==> config.mk <==
export PLATFORM = asap7
export DESIGN_NAME = snax_acc_ctrl
export DESIGN_NICKNAME = d
export VERILOG_FILES = /design/src/rtl/snax_acc_ctrl_pkg.sv /design/src/rtl/snax_acc_ctrl.sv
export SDC_FILE = /design/constraint.sdc
export NUM_CORES = 1
export LEC_CHECK = 0
export BUFFER_PORTS_ARGS = -buffer_cell BUFx2_ASAP7_75t_R
export CAP_MARGIN = 20
export CORE_ASPECT_RATIO = 2
export CORE_MARGIN = 1
export CORE_UTILIZATION = 48
export CORNER = WC
export DETAILED_ROUTE_END_ITERATION = 8
export GPL_TIMING_DRIVEN = 0
export PLACE_DENSITY_LB_ADDON = 0.05
export SLEW_MARGIN = 20
export SYNTH_ARGS = -nofsm -noshare
export SYNTH_HDL_FRONTEND = slang
export SYNTH_SLANG_ARGS = --single-unit
==> constraint.sdc <==
# times in ps, capacitances in fF
create_clock -name clk_i -period 2160 [get_ports clk_i]
set_clock_uncertainty 15 [all_clocks]
set_input_delay 432 -clock clk_i [delete_from_list [all_inputs] [get_ports clk_i]]
set_output_delay 432 -clock clk_i [all_outputs]
set_load 1 [all_outputs]
==> src/rtl/snax_acc_ctrl_pkg.sv <==
`default_nettype none
// ============================================================================
// Module  : snax_acc_ctrl_pkg
// Brief   : Shared types and helpers for the SNAX accelerator offload
//           controller: FSM state type, CSR map offsets, STATUS bit layout.
// Revision: 1.0 - initial release
// ============================================================================
package snax_acc_ctrl_pkg;

  // Controller sequencing states
  typedef enum logic [1:0] {
    IDLE   = 2'd0,
    LAUNCH = 2'd1,
    RUN    = 2'd2
  } ctrl_state_e;

  // STATUS register bit positions
  localparam int STATUS_BUSY_BIT  = 0;
  localparam int STATUS_START_BIT = 1;

  // The control CSRs sit directly above the configuration block
  function automatic int csr_start_addr(input int num_csr);
    return num_csr;
  endfunction

  function automatic int csr_status_addr(input int num_csr);
    return num_csr + 1;
  endfunction

  function automatic int csr_perf_addr(input int num_csr);
    return num_csr + 2;
  endfunction

endpackage
`default_nettype wire

==> src/rtl/snax_acc_ctrl.sv <==
`default_nettype none
// ============================================================================
// Module  : snax_acc_ctrl
// Brief   : Offload controller between a Snitch accelerator port and a SNAX
//           accelerator datapath. Decodes CSR requests, holds configuration
//           registers, sequences launch/run/done and returns one response
//           per accepted request through a single-entry response register.
// Revision: 1.0 - initial release
// ============================================================================
module snax_acc_ctrl
  import snax_acc_ctrl_pkg::*;
#(
  parameter int NumCsr       = 8,
  parameter int CsrAddrWidth = 5,
  parameter int DataWidth    = 64
) (
  input  logic                    clk_i,
  input  logic                    rst_i,
  // Request channel from the core
  input  logic                    acc_qvalid_i,
  output logic                    acc_qready_o,
  input  logic [4:0]              acc_qid_i,
  input  logic                    acc_qwrite_i,
  input  logic [CsrAddrWidth-1:0] acc_qaddr_i,
  input  logic [31:0]             acc_qdata_i,
  // Response channel to the core
  output logic                    acc_pvalid_o,
  input  logic                    acc_pready_i,
  output logic [4:0]              acc_pid_o,
  output logic [DataWidth-1:0]    acc_pdata_o,
  output logic                    acc_perror_o,
  // Accelerator side
  output logic [NumCsr*32-1:0]    csr_o,
  output logic                    start_o,
  input  logic                    start_ready_i,
  input  logic                    done_i,
  output logic                    busy_o,
  output logic [31:0]             perf_cycles_o
);

  // CSR map boundaries expressed in the address width
  localparam logic [CsrAddrWidth-1:0] NUM_CSR_ADDR = CsrAddrWidth'(NumCsr);
  localparam logic [CsrAddrWidth-1:0] START_ADDR   = CsrAddrWidth'(csr_start_addr(NumCsr));
  localparam logic [CsrAddrWidth-1:0] STATUS_ADDR  = CsrAddrWidth'(csr_status_addr(NumCsr));
  localparam logic [CsrAddrWidth-1:0] PERF_ADDR    = CsrAddrWidth'(csr_perf_addr(NumCsr));

  ctrl_state_e                 state_q;
  ctrl_state_e                 state_d;
  logic [NumCsr-1:0][31:0]     csr_q;
  logic [31:0]                 perf_q;

  logic                        pvalid_q;
  logic [4:0]                  pid_q;
  logic [DataWidth-1:0]        pdata_q;
  logic                        perror_q;

  logic                        is_config;
  logic                        is_start;
  logic                        is_status;
  logic                        is_perf;
  logic                        is_unmapped;
  logic                        req_error;
  logic                        stall;
  logic                        accept;
  logic                        cfg_we;
  logic                        launch;
  logic [31:0]                 status_word;
  logic [31:0]                 rdata;
  logic [DataWidth-1:0]        resp_data;

  // Address decode of the incoming request
  assign is_config   = acc_qaddr_i < NUM_CSR_ADDR;
  assign is_start    = acc_qaddr_i == START_ADDR;
  assign is_status   = acc_qaddr_i == STATUS_ADDR;
  assign is_perf     = acc_qaddr_i == PERF_ADDR;
  assign is_unmapped = !(is_config || is_start || is_status || is_perf);

  // Errors: unmapped address, or a write to one of the read-only CSRs
  assign req_error = is_unmapped || (acc_qwrite_i && (is_status || is_perf));

  // Only error-free writes (CONFIG/START) wait for the accelerator to finish;
  // reads keep flowing so the core can poll STATUS while busy.
  assign stall  = busy_o && acc_qwrite_i && !req_error;

  assign acc_qready_o = (!pvalid_q || acc_pready_i) && !stall;
  assign accept       = acc_qvalid_i && acc_qready_o;
  assign cfg_we       = accept && acc_qwrite_i && is_config;
  assign launch       = (state_q == IDLE) && (state_d == LAUNCH);

  // Next-state and accelerator-facing outputs of the sequencing FSM
  always_comb begin
    state_d = state_q;
    start_o = 1'b0;
    busy_o  = 1'b0;
    unique case (state_q)
      IDLE: begin
        if (accept && acc_qwrite_i && is_start) state_d = LAUNCH;
      end
      LAUNCH: begin
        start_o = 1'b1;
        busy_o  = 1'b1;
        if (start_ready_i) state_d = RUN;
      end
      RUN: begin
        busy_o = 1'b1;
        if (done_i) state_d = IDLE;
      end
      default: state_d = IDLE;
    endcase
  end

  // FSM state register; reset drops start_o without waiting for a clock
  always_ff @(posedge clk_i or posedge rst_i) begin
    if (rst_i) state_q <= IDLE;
    else       state_q <= state_d;
  end

  // Configuration register file, written only by accepted CONFIG writes
  always_ff @(posedge clk_i or posedge rst_i) begin
    if (rst_i) begin
      csr_q <= '0;
    end else begin
      for (int k = 0; k < NumCsr; k++) begin
        if (cfg_we && (acc_qaddr_i == CsrAddrWidth'(k))) csr_q[k] <= acc_qdata_i;
      end
    end
  end

  assign csr_o = csr_q;

  // RUN-cycle counter: cleared at launch, saturating, held while idle
  always_ff @(posedge clk_i or posedge rst_i) begin
    if (rst_i) begin
      perf_q <= '0;
    end else if (launch) begin
      perf_q <= '0;
    end else if ((state_q == RUN) && (perf_q != 32'hFFFF_FFFF)) begin
      perf_q <= perf_q + 32'd1;
    end
  end

  assign perf_cycles_o = perf_q;

  // STATUS word assembled from the live controller state
  always_comb begin
    status_word                   = '0;
    status_word[STATUS_BUSY_BIT]  = busy_o;
    status_word[STATUS_START_BIT] = start_o;
  end

  // Read data mux; START and unmapped addresses read as zero
  always_comb begin
    rdata = '0;
    if (is_config) begin
      for (int k = 0; k < NumCsr; k++) begin
        if (acc_qaddr_i == CsrAddrWidth'(k)) rdata = csr_q[k];
      end
    end else if (is_status) begin
      rdata = status_word;
    end else if (is_perf) begin
      rdata = perf_q;
    end
  end

  assign resp_data = (acc_qwrite_i || req_error) ? '0 : DataWidth'(rdata);

  // Single-entry response register with back-to-back reload
  always_ff @(posedge clk_i or posedge rst_i) begin
    if (rst_i) begin
      pvalid_q <= 1'b0;
      pid_q    <= '0;
      pdata_q  <= '0;
      perror_q <= 1'b0;
    end else if (accept) begin
      pvalid_q <= 1'b1;
      pid_q    <= acc_qid_i;
      pdata_q  <= resp_data;
      perror_q <= req_error;
    end else if (pvalid_q && acc_pready_i) begin
      pvalid_q <= 1'b0;
    end
  end

  assign acc_pvalid_o = pvalid_q;
  assign acc_pid_o    = pid_q;
  assign acc_pdata_o  = pdata_q;
  assign acc_perror_o = perror_q;

endmodule
`default_nettype wire

==> impl_metrics.py, run 1 <==
metrics = {
    "yosys": {
        "yosys_most_used_dff": "DFFASRHQNx1_ASAP7_75t_R",
        "synth-async-reset-ratio": 1.00,
        "synthesis.area_um2": 246,
        "number_of_instances_in_the_synthesized_netlist": 1735,
        "synth.distinct_cells": 39,
        "yosysSeqAreaShare": 0.506,
        "ys_warn_count": 1,
        "syn_avg_cell_area_um2": 0.142,
        "post_synthesis_sequential_element_count": 329,
    },
    "worst_setup_path": {
        "timing.critical_path.arrival_ps": 712,
        "regToRegStartpoint": "state_q[0]",
        "worstPathMaxFanout": 10,
        "critical_path.endpoint_type": "output port",
        "crit_top_cell": "BUFx2_ASAP7_75t_R",
        "setup.worst_path.class": "input pin to output port",
        "cp_slowest_cell": "OR4x1_ASAP7_75t_R",
        "startpoint": "acc_qaddr_i[3]",
        "crit_path_cell_trace": "BUFx2, OA31x2, OR4x1, AND2x2, BUFx2",
        "worstPathRequired_ps": 1713,
        "crit_path_start_kind": "input pin",
        "max_stage_delay_ps": 101,
    },
    "die": {
        "floorplan.initialDensity": 0.484,
        "fp.dieW_um": 18.0,
        "placement_rows": 118,
        "fp.dieArea_um2": 614,
        "floorplan.io_pins": 411,
        "core_area_um2": 509,
        "chipHeight_um": 34.0,
    },
    "clock_tree": {
        "h_tree_depth": 1,
        "worst_skew_pair.late_latency_ps": 126,
        "cts_setup_buffers": 0,
        "buffer_cell_driving_the_clock_tree_root": "BUFx8_ASAP7_75t_R",
        "cts_resized": 0,
        "hold_buffers": 0,
        "cts.sink_count": 329,
        "clock_tree_from_tritoncts": "built",
        "clockBufferDepth": 3,
        "cts_made_buffers": 17,
        "path_clk_slew_ps": 25,
    },
    "min_path": {
        "worstHoldPathType": "register to register",
        "hp-start": "acc_pdata_o[18]",
    },
    "sta": {
        "period_needed_ps": 1159,
        "report.final.setup_viol": 0,
        "slew_headroom": 0.557,
        "post-route-worst-setup-slack_ps": 1001,
        "fmax_mhz": 863,
        "hold_viol_final": 0,
        "final.setup.tns_ps": 0,
        "slew_viol_final": 0,
        "rsz0062_at_grt": "no",
        "worst_slew_pin_slew_ps": 142,
        "final_min_period_over_clock_period": 0.536,
        "holdWs_ps": 67.3,
    },
    "placement": {
        "dp.final_hpwl_mm": 6.25,
        "postPlaceCellArea_um2": 300,
        "placed_cells": 2718,
        "place.port_buffers": 376,
        "gp_congestion": 0.619,
        "place_ws_ps": 1005,
    },
    "detailed_routing": {
        "vias": 20200,
        "initialDrtViolationCount": 576,
        "final_antenna_net_count": 0,
        "drt-vias-per-instance": 7.35,
        "detailedRoute.firstPassIterationCount": 4,
        "detail_route.wirelength_mm": 8.20,
        "drt_drc_violations_left": 0,
        "wl_per_cell_um": 2.98,
    },
    "grt": {
        "first_global_vias": 17900,
        "grt.m2_usage": 0.351,
        "maximum_number_of_pins_on_one_net_before_global_route_repair": 33,
        "grtUsagem4": 0.0429,
        "first_pass_grt_wire_length_mm": 11.5,
        "overflow": 0,
        "busiest_layer": "M2",
        "grt_util_all_layers": 0.155,
        "grt.m3_usage": 0.332,
    },
    "final_layout": {
        "post-route-cell-area_um2": 307,
        "antenna_cells": 0,
        "synthToLayoutAreaGrowth_pct": 24.6,
        "layout.cells.most_common_list": "516 x BUFx2_ASAP7_75t_R, 342 x INVx1_ASAP7_75t_R, 329 x DFFASRHQNx1_ASAP7_75t_R, 329 x TIEHIx1_ASAP7_75t_R, 271 x OA21x2_ASAP7_75t_R",
        "nets": 2550,
        "multiInputGateArea_um2": 95.7,
        "final-seq-area_um2": 125,
        "num-fill-cells": 2981,
        "post_route_cells_drive_above_1_share": 0.417,
        "final-instance-count-excl-fill": 2747,
        "mostFrequentLayoutCell": "BUFx2_ASAP7_75t_R",
    },
    "power": {
        "powerDensity_nw_per_um2": 893,
        "peak_supply_drop_mv": 0.788,
        "power_leakage_uw": 3.73,
    },
    "outcome": {
        "run_status": "finished clean",
    },
    "run": {
        "cap_violations": 0,
    },
}
-- where the power goes --
group | internal (uW) | total, uW | leakage, uW | switching (uW)
Combinational | 20.2 | 45.2 | 2.66 | 22.3
Sequential | 124 | 130 | 0.925 | 5.71
Clock | 50.9 | 98.7 | 0.144 | 47.6
-- registers in the layout, summed over array words and instances, names as in the netlist --
signal and count:
acc_pdata_o 32, acc_perror_o 1, acc_pid_o 5, acc_pvalid_o 1
csr_o 256, perf_cycles_o 32, state_q 2
-- through the flow --
step	util	power, uW
4_1_cts	0.603	273
3_5_place_dp	0.589	178
3_3_place_gp	0.582	180
5_1_grt	0.603	280
6_report	0.603	274
2_1_floorplan	-	165
-- kinds of logic (layout without fill, tap and decap cells) --
group / count (synthesis) / after routing / share of synthesized area
flops: 329 / 329 / 0.506
simple gates: 413 / 413 / 0.151
compound gates: 492 / 492 / 0.231
xor+xnor: 10 / 10 / 0.00657
other cells: 2 / 361 / 0.000355
buf+inv: 488 / 905 / 0.105
fa+ha+maj: 1 / 1 / 0.000532
-- per-layer routing --
layer	vias to the layer above	routed length, um
M7	-	2
M6	2	2
M5	4	275
M4	204	1130
M3	1788	4140
M2	11500	2650
M1	6740	-
-- critical path, delay by kind of cell --
kind / cells / cell delay (ps)
and+or+nand+nor: 2 / 155
buffers and inverters: 2 / 70
AOI/OAI and AO/OA: 1 / 50
-- layout make-up --
| type | instances | area share |
|---|---|---|
| plain buffers | 145 | 0.0356 |
| clock buffers | 28 | 0.0221 |
| clock inverters | 1 | 0.000237 |
| inverters | 343 | 0.0490 |
| multi-input cells | 916 | 0.312 |
| flip-flops and latches | 329 | 0.406 |
| well taps | 236 | 0.0224 |
| tie cells | 361 | 0.0514 |
| repair buffers | 388 | 0.101 |
-- synth_stat cells, types with 5 or more instances --
master,n,area share
XNOR2x2_ASAP7_75t_R,9,0.0059
AND2x2_ASAP7_75t_R,32,0.011
OR5x1_ASAP7_75t_R,10,0.0047
OA222x2_ASAP7_75t_R,27,0.019
NAND2x1_ASAP7_75t_R,267,0.095
OA211x2_ASAP7_75t_R,57,0.027
OA21x2_ASAP7_75t_R,271,0.11
AND4x1_ASAP7_75t_R,5,0.0021
NOR2x1_ASAP7_75t_R,5,0.0018
AND3x1_ASAP7_75t_R,18,0.0064
OAI22x1_ASAP7_75t_R,32,0.019
INVx1_ASAP7_75t_R,343,0.061
OA22x2_ASAP7_75t_R,50,0.030
AO21x1_ASAP7_75t_R,27,0.0096
OR4x1_ASAP7_75t_R,10,0.0041
DFFASRHQNx1_ASAP7_75t_R,329,0.51
OAI21x1_ASAP7_75t_R,15,0.0071
OR2x2_ASAP7_75t_R,30,0.011
BUFx2_ASAP7_75t_R,137,0.041
OR3x1_ASAP7_75t_R,25,0.0089
-- final timing paths --
| check | slack (ps) | end | cells after the start |
|---|---|---|---|
| max | 1001 | acc_qready_o | 5 |
| min | 67 | acc_pdata_o[18] | 1 |
| max reg2reg | 1460 | csr_o[62] | 8 |
| min reg2reg | 67 | acc_pdata_o[18] | 1 |
| max in group asynchronous | 1526 | csr_o[108] | 7 |
| min in group asynchronous | 310 | csr_o[118] | 2 |
No activity file was read; power rests on OpenSTA's default activity.
==> inputs of run 2 (changes only) <==
--- a/config.mk
+++ b/config.mk
@@ -5,6 +5,7 @@
 export SDC_FILE = /design/constraint.sdc
 export NUM_CORES = 1
 export LEC_CHECK = 0
+export ABC_AREA = 1
 export BUFFER_PORTS_ARGS = -buffer_cell BUFx2_ASAP7_75t_R
 export CAP_MARGIN = 20
 export CORE_ASPECT_RATIO = 2
==> constraint.sdc (replaced) <==
# times in ps, capacitances in fF
create_clock -name clk_i -period 1090 [get_ports clk_i]
set_clock_uncertainty 15 [all_clocks]
set_input_delay 218 -clock clk_i [delete_from_list [all_inputs] [get_ports clk_i]]
set_output_delay 218 -clock clk_i [all_outputs]
set_load 1 [all_outputs]
==> run 2 against run 1 <==
Against the previous run:
- routed wire length grew 5.3%
- largest cell class unchanged
- sequential share of layout area is 2.2 points lower
- critical endpoint unchanged
- first-iteration DRC count down 40%
- register-to-register slack lost 1100 ps
- via count is 4.1% higher
- utilization decreased by 0.59 points
- largest power group is now clock
- hold slack better by 2.9 ps
- cell count is 7.1% higher
==> impl_metrics.py, run 2 <==
metrics = {
    "outcome": {
        "run_status": "finished clean",
    },
    "yosys": {
        "synth.top_cells.by_count": "401 x INVx1_ASAP7_75t_R, 337 x NAND2x1_ASAP7_75t_R, 329 x DFFASRHQNx1_ASAP7_75t_R",
        "yosysSeqAreaShare": 0.472,
        "number_of_instances_in_the_synthesized_netlist": 1923,
        "yosys_most_used_dff": "DFFASRHQNx1_ASAP7_75t_R",
        "synth.largest_area_cell": "DFFASRHQNx1_ASAP7_75t_R",
        "cell_types_with_the_largest_area_share_after_synthesis": "DFFASRHQNx1_ASAP7_75t_R 47%, OAI21x1_ASAP7_75t_R 14%, NAND2x1_ASAP7_75t_R 11%",
        "synth-async-reset-ratio": 1.00,
        "netlist.area_leader.share": 0.472,
        "synth.distinct_cells": 29,
        "syn_avg_cell_area_um2": 0.137,
        "synthesis.area_um2": 264,
        "most_common_cell_in_the_synthesized_netlist": "INVx1_ASAP7_75t_R",
        "post_synthesis_sequential_element_count": 329,
        "ys_warn_count": 1,
    },
    "sta": {
        "fmax_mhz": 1350,
        "final_min_period_over_clock_period": 0.678,
        "holdWs_ps": 70.2,
        "slew_headroom": 0.434,
        "slew_viol_final": 0,
        "report.final.setup_viol": 0,
        "final.setup.tns_ps": 0,
        "hold_viol_final": 0,
        "worst_slew_pin_slew_ps": 181,
        "rsz0062_at_grt": "no",
        "period_needed_ps": 739,
    },
    "detailed_routing": {
        "vias": 21000,
        "wl_per_cell_um": 2.93,
        "initialDrtViolationCount": 348,
        "detail_route.wirelength_mm": 8.63,
        "detailedRoute.firstPassIterationCount": 4,
        "final_antenna_net_count": 0,
        "drt_drc_violations_left": 0,
        "drt-vias-per-instance": 7.14,
    },
    "min_path": {
        "min_path_cells": 1,
        "hold-path-endpoint": "acc_pdata_o[1]",
        "hp-start": "acc_pdata_o[1]",
        "worstHoldPathType": "register to register",
    },
    "power": {
        "p_seq_frac": 0.380,
        "power.clock.fraction": 0.401,
        "switchingPower_uw": 179,
        "powerDensity_nw_per_um2": 1580,
        "peak_supply_drop_mv": 1.81,
        "sw_frac_of_total": 0.349,
        "power.internal_uw": 330,
        "combPwrFrac": 0.219,
        "power_leakage_uw": 3.94,
    },
    "worst_setup_path": {
        "worstPathMaxFanout": 9,
        "worstPathRequired_ps": 857,
        "setup.worst_path.class": "register to output port",
        "crit_path_start_kind": "register",
        "reg2reg_end": "csr_o[84]",
        "critical_path.endpoint_type": "output port",
        "r2r.worst_path.cells": 14,
        "regToRegStartpoint": "state_q[1]",
        "regToRegSetupSlack_ps": 374,
        "timing.critical_path.arrival_ps": 506,
    },
    "grt": {
        "first_pass_grt_wire_length_mm": 12.1,
        "overflow": 0,
        "maximum_number_of_pins_on_one_net_before_global_route_repair": 45,
        "first_global_vias": 18700,
        "grt_util_all_layers": 0.156,
    },
    "die": {
        "chipHeight_um": 35.2,
        "core_area_um2": 544,
        "placement_rows": 122,
        "floorplan.initialDensity": 0.485,
        "floorplan.io_pins": 411,
        "fp.dieArea_um2": 654,
        "fp.dieW_um": 18.6,
    },
    "clock_tree": {
        "h_tree_depth": 1,
        "clockBufferDepth": 3,
        "path_clk_slew_ps": 26,
        "cts.sink_count": 329,
        "clock_tree_from_tritoncts": "built",
        "hold_buffers": 0,
        "cts_made_buffers": 18,
        "worst_skew_pair.late_latency_ps": 129,
        "buffer_cell_driving_the_clock_tree_root": "BUFx8_ASAP7_75t_R",
        "cts_resized": 0,
        "cts_setup_buffers": 0,
    },
    "final_layout": {
        "synthToLayoutAreaGrowth_pct": 23.0,
        "nets": 2737,
        "largest_register_ff_count": 256,
        "post-route-cell-area_um2": 325,
        "layout.cells.most_common_list": "460 x BUFx2_ASAP7_75t_R, 400 x INVx1_ASAP7_75t_R, 337 x NAND2x1_ASAP7_75t_R",
        "post_route_cells_drive_above_1_share": 0.233,
        "antenna_cells": 0,
        "mostFrequentLayoutCell": "BUFx2_ASAP7_75t_R",
    },
    "placement": {
        "postPlaceCellArea_um2": 317,
        "place.port_buffers": 378,
        "gp_congestion": 0.615,
        "dp.final_hpwl_mm": 6.57,
    },
    "run": {
        "cap_violations": 0,
    },
}
## run 2: changes by cell type after synthesis, moves of 55 or more
cell                 before  now
NAND2x1_ASAP7_75t_R     267  337
AO22x1_ASAP7_75t_R        4   59
OA21x2_ASAP7_75t_R      271   15
OAI21x1_ASAP7_75t_R      15  320
INVx1_ASAP7_75t_R       343  401
BUFx2_ASAP7_75t_R       137   79
OA211x2_ASAP7_75t_R      57    0
NOR2x1_ASAP7_75t_R        5   71
## run 2: how the worst max path moves through the flow
stage	start	to	slack, ps	cells after the start
2_1_floorplan	rst_i	acc_pdata_o[0]	67	1
4_1_cts	state_q[0]	acc_qready_o	350	6
5_1_grt	state_q[0]	acc_qready_o	337	6
3_5_place_dp	acc_qaddr_i[4]	csr_o[88]	263	12
6_report	state_q[0]	acc_qready_o	351	6
3_3_place_gp	rst_i	csr_o[55]	-249	2
## run 2: per-stage QoR
step	worst slack, ps	total power, uW	instances	util
after floorplan	67.1	274	2282	-
after global placement	-249	307	2904	0.578
after detailed placement	263	310	2912	0.583
after CTS	350	512	2943	0.597
after global routing	337	527	2943	0.597
final	351	513	2943	0.597
## run 2: power by group through the flow
stage | Combinational (uW) | Clock [uW] | Sequential, uW
floorplan | 75.4 | 0 | 198
global placement | 108 | 0 | 199
detailed placement | 111 | 0 | 199
CTS | 112 | 206 | 195
global route | 118 | 213 | 195
finish | 112 | 206 | 195
## run 2: area by class of cell
type | instances | area, um^2
Fill cell | 3141 | 219
Sequential cell | 329 | 125
Tie cell | 361 | 15.8
Buffer | 124 | 10.1
Tap cell | 244 | 7.12
Clock buffer | 28 | 6.95
Inverter | 405 | 17.8
Multi-Input combinational cell | 1063 | 112
Clock inverter | 3 | 0.598
Timing Repair Buffer | 386 | 30.4
## run 2: kinds of logic (layout without fill, tap and decap cells)
| family | after synthesis | in the layout | share of synthesized area |
|---|---|---|---|
| and+or+nand+nor | 568 | 568 | 0.199 |
| buffers and inverters | 529 | 946 | 0.105 |
| AOI/OAI and AO/OA | 490 | 490 | 0.220 |
| DFF | 329 | 329 | 0.472 |
| xor gates and xnor gates | 5 | 5 | 0.00304 |
| other | 2 | 361 | 0.000331 |
## run 2: routing by layer
layer	part of all wire	vias up	track usage	wire, um
M1	-	7119	-	-
M2	0.32	12000	0.339	2760
M3	0.53	1742	0.348	4540
M4	0.13	201	0.0448	1110
M5	0.025	2	0.0251	220
M6	0.00035	0	0	3
M7	0	-	0	0
## run 2: worst max-delay path: stages, from the launching register on
cell	delay, ps
DFFASRHQNx1_ASAP7_75t_R	113
AND2x2_ASAP7_75t_R	54
INVx2_ASAP7_75t_R	26
NAND2x2_ASAP7_75t_R	20
AND2x2_ASAP7_75t_R	33
AOI21x1_ASAP7_75t_R	69
BUFx2_ASAP7_75t_R	57
==> inputs of run 3 (changes only) <==
--- a/config.mk
+++ b/config.mk
@@ -5,7 +5,7 @@
 export SDC_FILE = /design/constraint.sdc
 export NUM_CORES = 1
 export LEC_CHECK = 0
-export ABC_AREA = 1
+export ABC_AREA = 0
 export BUFFER_PORTS_ARGS = -buffer_cell BUFx2_ASAP7_75t_R
 export CAP_MARGIN = 20
 export CORE_ASPECT_RATIO = 2
==> constraint.sdc (replaced) <==
# times in ps, capacitances in fF
create_clock -name clk_i -period 700 [get_ports clk_i]
set_clock_uncertainty 15 [all_clocks]
set_input_delay 140 -clock clk_i [delete_from_list [all_inputs] [get_ports clk_i]]
set_output_delay 140 -clock clk_i [all_outputs]
set_load 1 [all_outputs]
==> run 3 against run 2 <==
Against the previous run:
- clock power rose by 37%
- largest cell class unchanged
- combinational power rose by 18%
- clock-buffer cell count fell by 3
- critical path type is now register to register
- hold slack got worse by 50 ps
- non-clock buffer count rose by 16
- worst setup slack got worse by 330 ps
- register-to-register slack got worse by 350 ps
- global-route usage rose by 0.061 points
- sequential cell count did not move
- sequential share of layout area rose by 2.5 points
==> impl_metrics.py, run 3 (synthesis results as in run 1) <==
metrics = {
    "outcome": {
        "run_status": "finished clean",
    },
    "detailed_routing": {
        "detailedRoute.firstPassIterationCount": 4,
        "vias": 20100,
        "drt_drc_violations_left": 0,
        "final_antenna_net_count": 0,
        "initialDrtViolationCount": 471,
        "detail_route.wirelength_mm": 8.22,
        "drt-vias-per-instance": 7.35,
        "wl_per_cell_um": 3.00,
    },
    "worst_setup_path": {
        "max_stage_delay_ps": 120,
        "crit_buf_inv": 3,
        "worstPathRequired_ps": 774,
        "crit_path_start_kind": "register",
        "worstPathMaxFanout": 10,
        "timing.critical_path.arrival_ps": 753,
        "setup.worst_path.class": "register to register",
        "worst_path_dominant_cell_family": "simple AND/OR/NAND/NOR gates",
        "critical_path.endpoint_type": "register",
        "crit_top_cell": "BUFx3_ASAP7_75t_R",
        "cp_slowest_cell": "DFFASRHQNx1_ASAP7_75t_R",
        "crit_path_cell_trace": "XNOR2x2, OR4x1, NAND2x2, BUFx3, OR3x1, BUFx3, BUFx2, OA21x2",
    },
    "sta": {
        "period_needed_ps": 679,
        "report.final.setup_viol": 0,
        "slew_viol_final": 0,
        "final_min_period_over_clock_period": 0.970,
        "fmax_mhz": 1470,
        "final.setup.tns_ps": 0,
        "slew_headroom": 0.537,
        "hold_viol_final": 0,
        "worst_slew_pin_slew_ps": 148,
        "rsz0062_at_grt": "no",
        "post-route-worst-setup-slack_ps": 20.9,
    },
    "clock_tree": {
        "hold_buffers": 0,
        "path_clk_slew_ps": 25,
        "cts_made_buffers": 17,
        "buffer_cell_driving_the_clock_tree_root": "BUFx8_ASAP7_75t_R",
        "h_tree_depth": 1,
        "worst_skew_pair.late_latency_ps": 127,
        "clock_tree_from_tritoncts": "built",
        "clockBufferDepth": 3,
        "cts.sink_count": 329,
    },
    "die": {
        "floorplan.io_pins": 411,
        "core_area_um2": 509,
        "floorplan.initialDensity": 0.484,
        "chipHeight_um": 34.0,
        "fp.dieW_um": 18.0,
        "placement_rows": 118,
        "fp.dieArea_um2": 614,
    },
    "run": {
        "cap_violations": 0,
    },
    "power": {
        "powerDensity_nw_per_um2": 2670,
        "peak_supply_drop_mv": 2.89,
        "power_leakage_uw": 3.68,
        "total_power_draw_uw": 815,
    },
    "grt": {
        "maximum_number_of_pins_on_one_net_before_global_route_repair": 73,
        "overflow": 0,
        "first_global_vias": 17700,
        "first_pass_grt_wire_length_mm": 11.5,
        "grt_util_all_layers": 0.156,
    },
    "placement": {
        "gp_congestion": 0.612,
        "place_ws_ps": -29.1,
        "dp.final_hpwl_mm": 6.14,
        "postPlaceCellArea_um2": 299,
        "place.port_buffers": 376,
    },
    "final_layout": {
        "layout.cells.most_common_list": "518 x BUFx2_ASAP7_75t_R, 342 x INVx1_ASAP7_75t_R, 329 x DFFASRHQNx1_ASAP7_75t_R, 329 x TIEHIx1_ASAP7_75t_R, 271 x OA21x2_ASAP7_75t_R",
        "mostFrequentLayoutCell": "BUFx2_ASAP7_75t_R",
        "antenna_cells": 0,
        "post-route-util": 0.599,
        "largest_register_ff_count": 256,
        "post-route-cell-area_um2": 305,
        "synthToLayoutAreaGrowth_pct": 23.7,
        "num-fill-cells": 2950,
        "nets": 2543,
        "post_route_cells_drive_above_1_share": 0.415,
    },
    "min_path": {
        "worstHoldPathType": "input pin to async pin",
    },
}
## run 3: timing repair
| item | CTS | global route |
|---|---|---|
| resized for setup | 0 | 1 |
| setup buffers | 0 | 0 |
| setup endpoints to repair | 0 | 2 |
## run 3: worst paths after layout
kind,startpoint,to,slack [ps],cells past startpoint
max,state_q[0],csr_o[62],21,8
min,rst_i,csr_o[112],20,2
max reg2reg,state_q[0],csr_o[62],21,8
min reg2reg,acc_pdata_o[23],acc_pdata_o[23],67,1
max in group asynchronous,rst_i,csr_o[95],368,5
min in group clk_i,acc_qid_i[0],acc_pid_o[0],32,2
## run 3: where the power goes
group | total [uW] | internal, uW | switching, uW
sequential | 400 | 382 | 17.5
combinational | 132 | 61.0 | 68.2
clock | 283 | 137 | 146
## run 3: cell type report
class,instances,area [um^2],share of cell area
Timing Repair Buffer,381,29.6,0.0971
Inverter,343,15.1,0.0497
Sequential cell,329,125,0.409
Clock buffer,25,5.90,0.0194
Buffer,145,10.9,0.0359
Clock inverter,2,0.175,0.000574
Multi-Input combinational cell,916,95.8,0.314
Tie cell,361,15.8,0.0518
Tap cell,236,6.88,0.0226
## run 3: through the flow
stage / instances / hold WS (ps)
finish: 2738 / 19.7
floorplan: 2094 / 64.6
global route: 2738 / 16.7
detailed placement: 2711 / 68.3
global placement: 2706 / 67.5
CTS: 2738 / 20.3
## run 3: metal layers
layer | vias to the layer above | track usage | wire length, um
M7 | - | 0 | 0
M6 | 0 | 0 | 0
M5 | 2 | 0.0312 | 251
M4 | 212 | 0.0420 | 1180
M3 | 1864 | 0.338 | 4210
M2 | 11300 | 0.353 | 2590
M1 | 6724 | - | -
## run 3: worst register-to-register path: stages, from the launching register on
cell and delay (ps):
DFFASRHQNx1_ASAP7_75t_R 120, XNOR2x2_ASAP7_75t_R 72, OR4x1_ASAP7_75t_R 106, NAND2x2_ASAP7_75t_R 57
BUFx3_ASAP7_75t_R 57, OR3x1_ASAP7_75t_R 32, BUFx3_ASAP7_75t_R 49, BUFx2_ASAP7_75t_R 82
OA21x2_ASAP7_75t_R 53
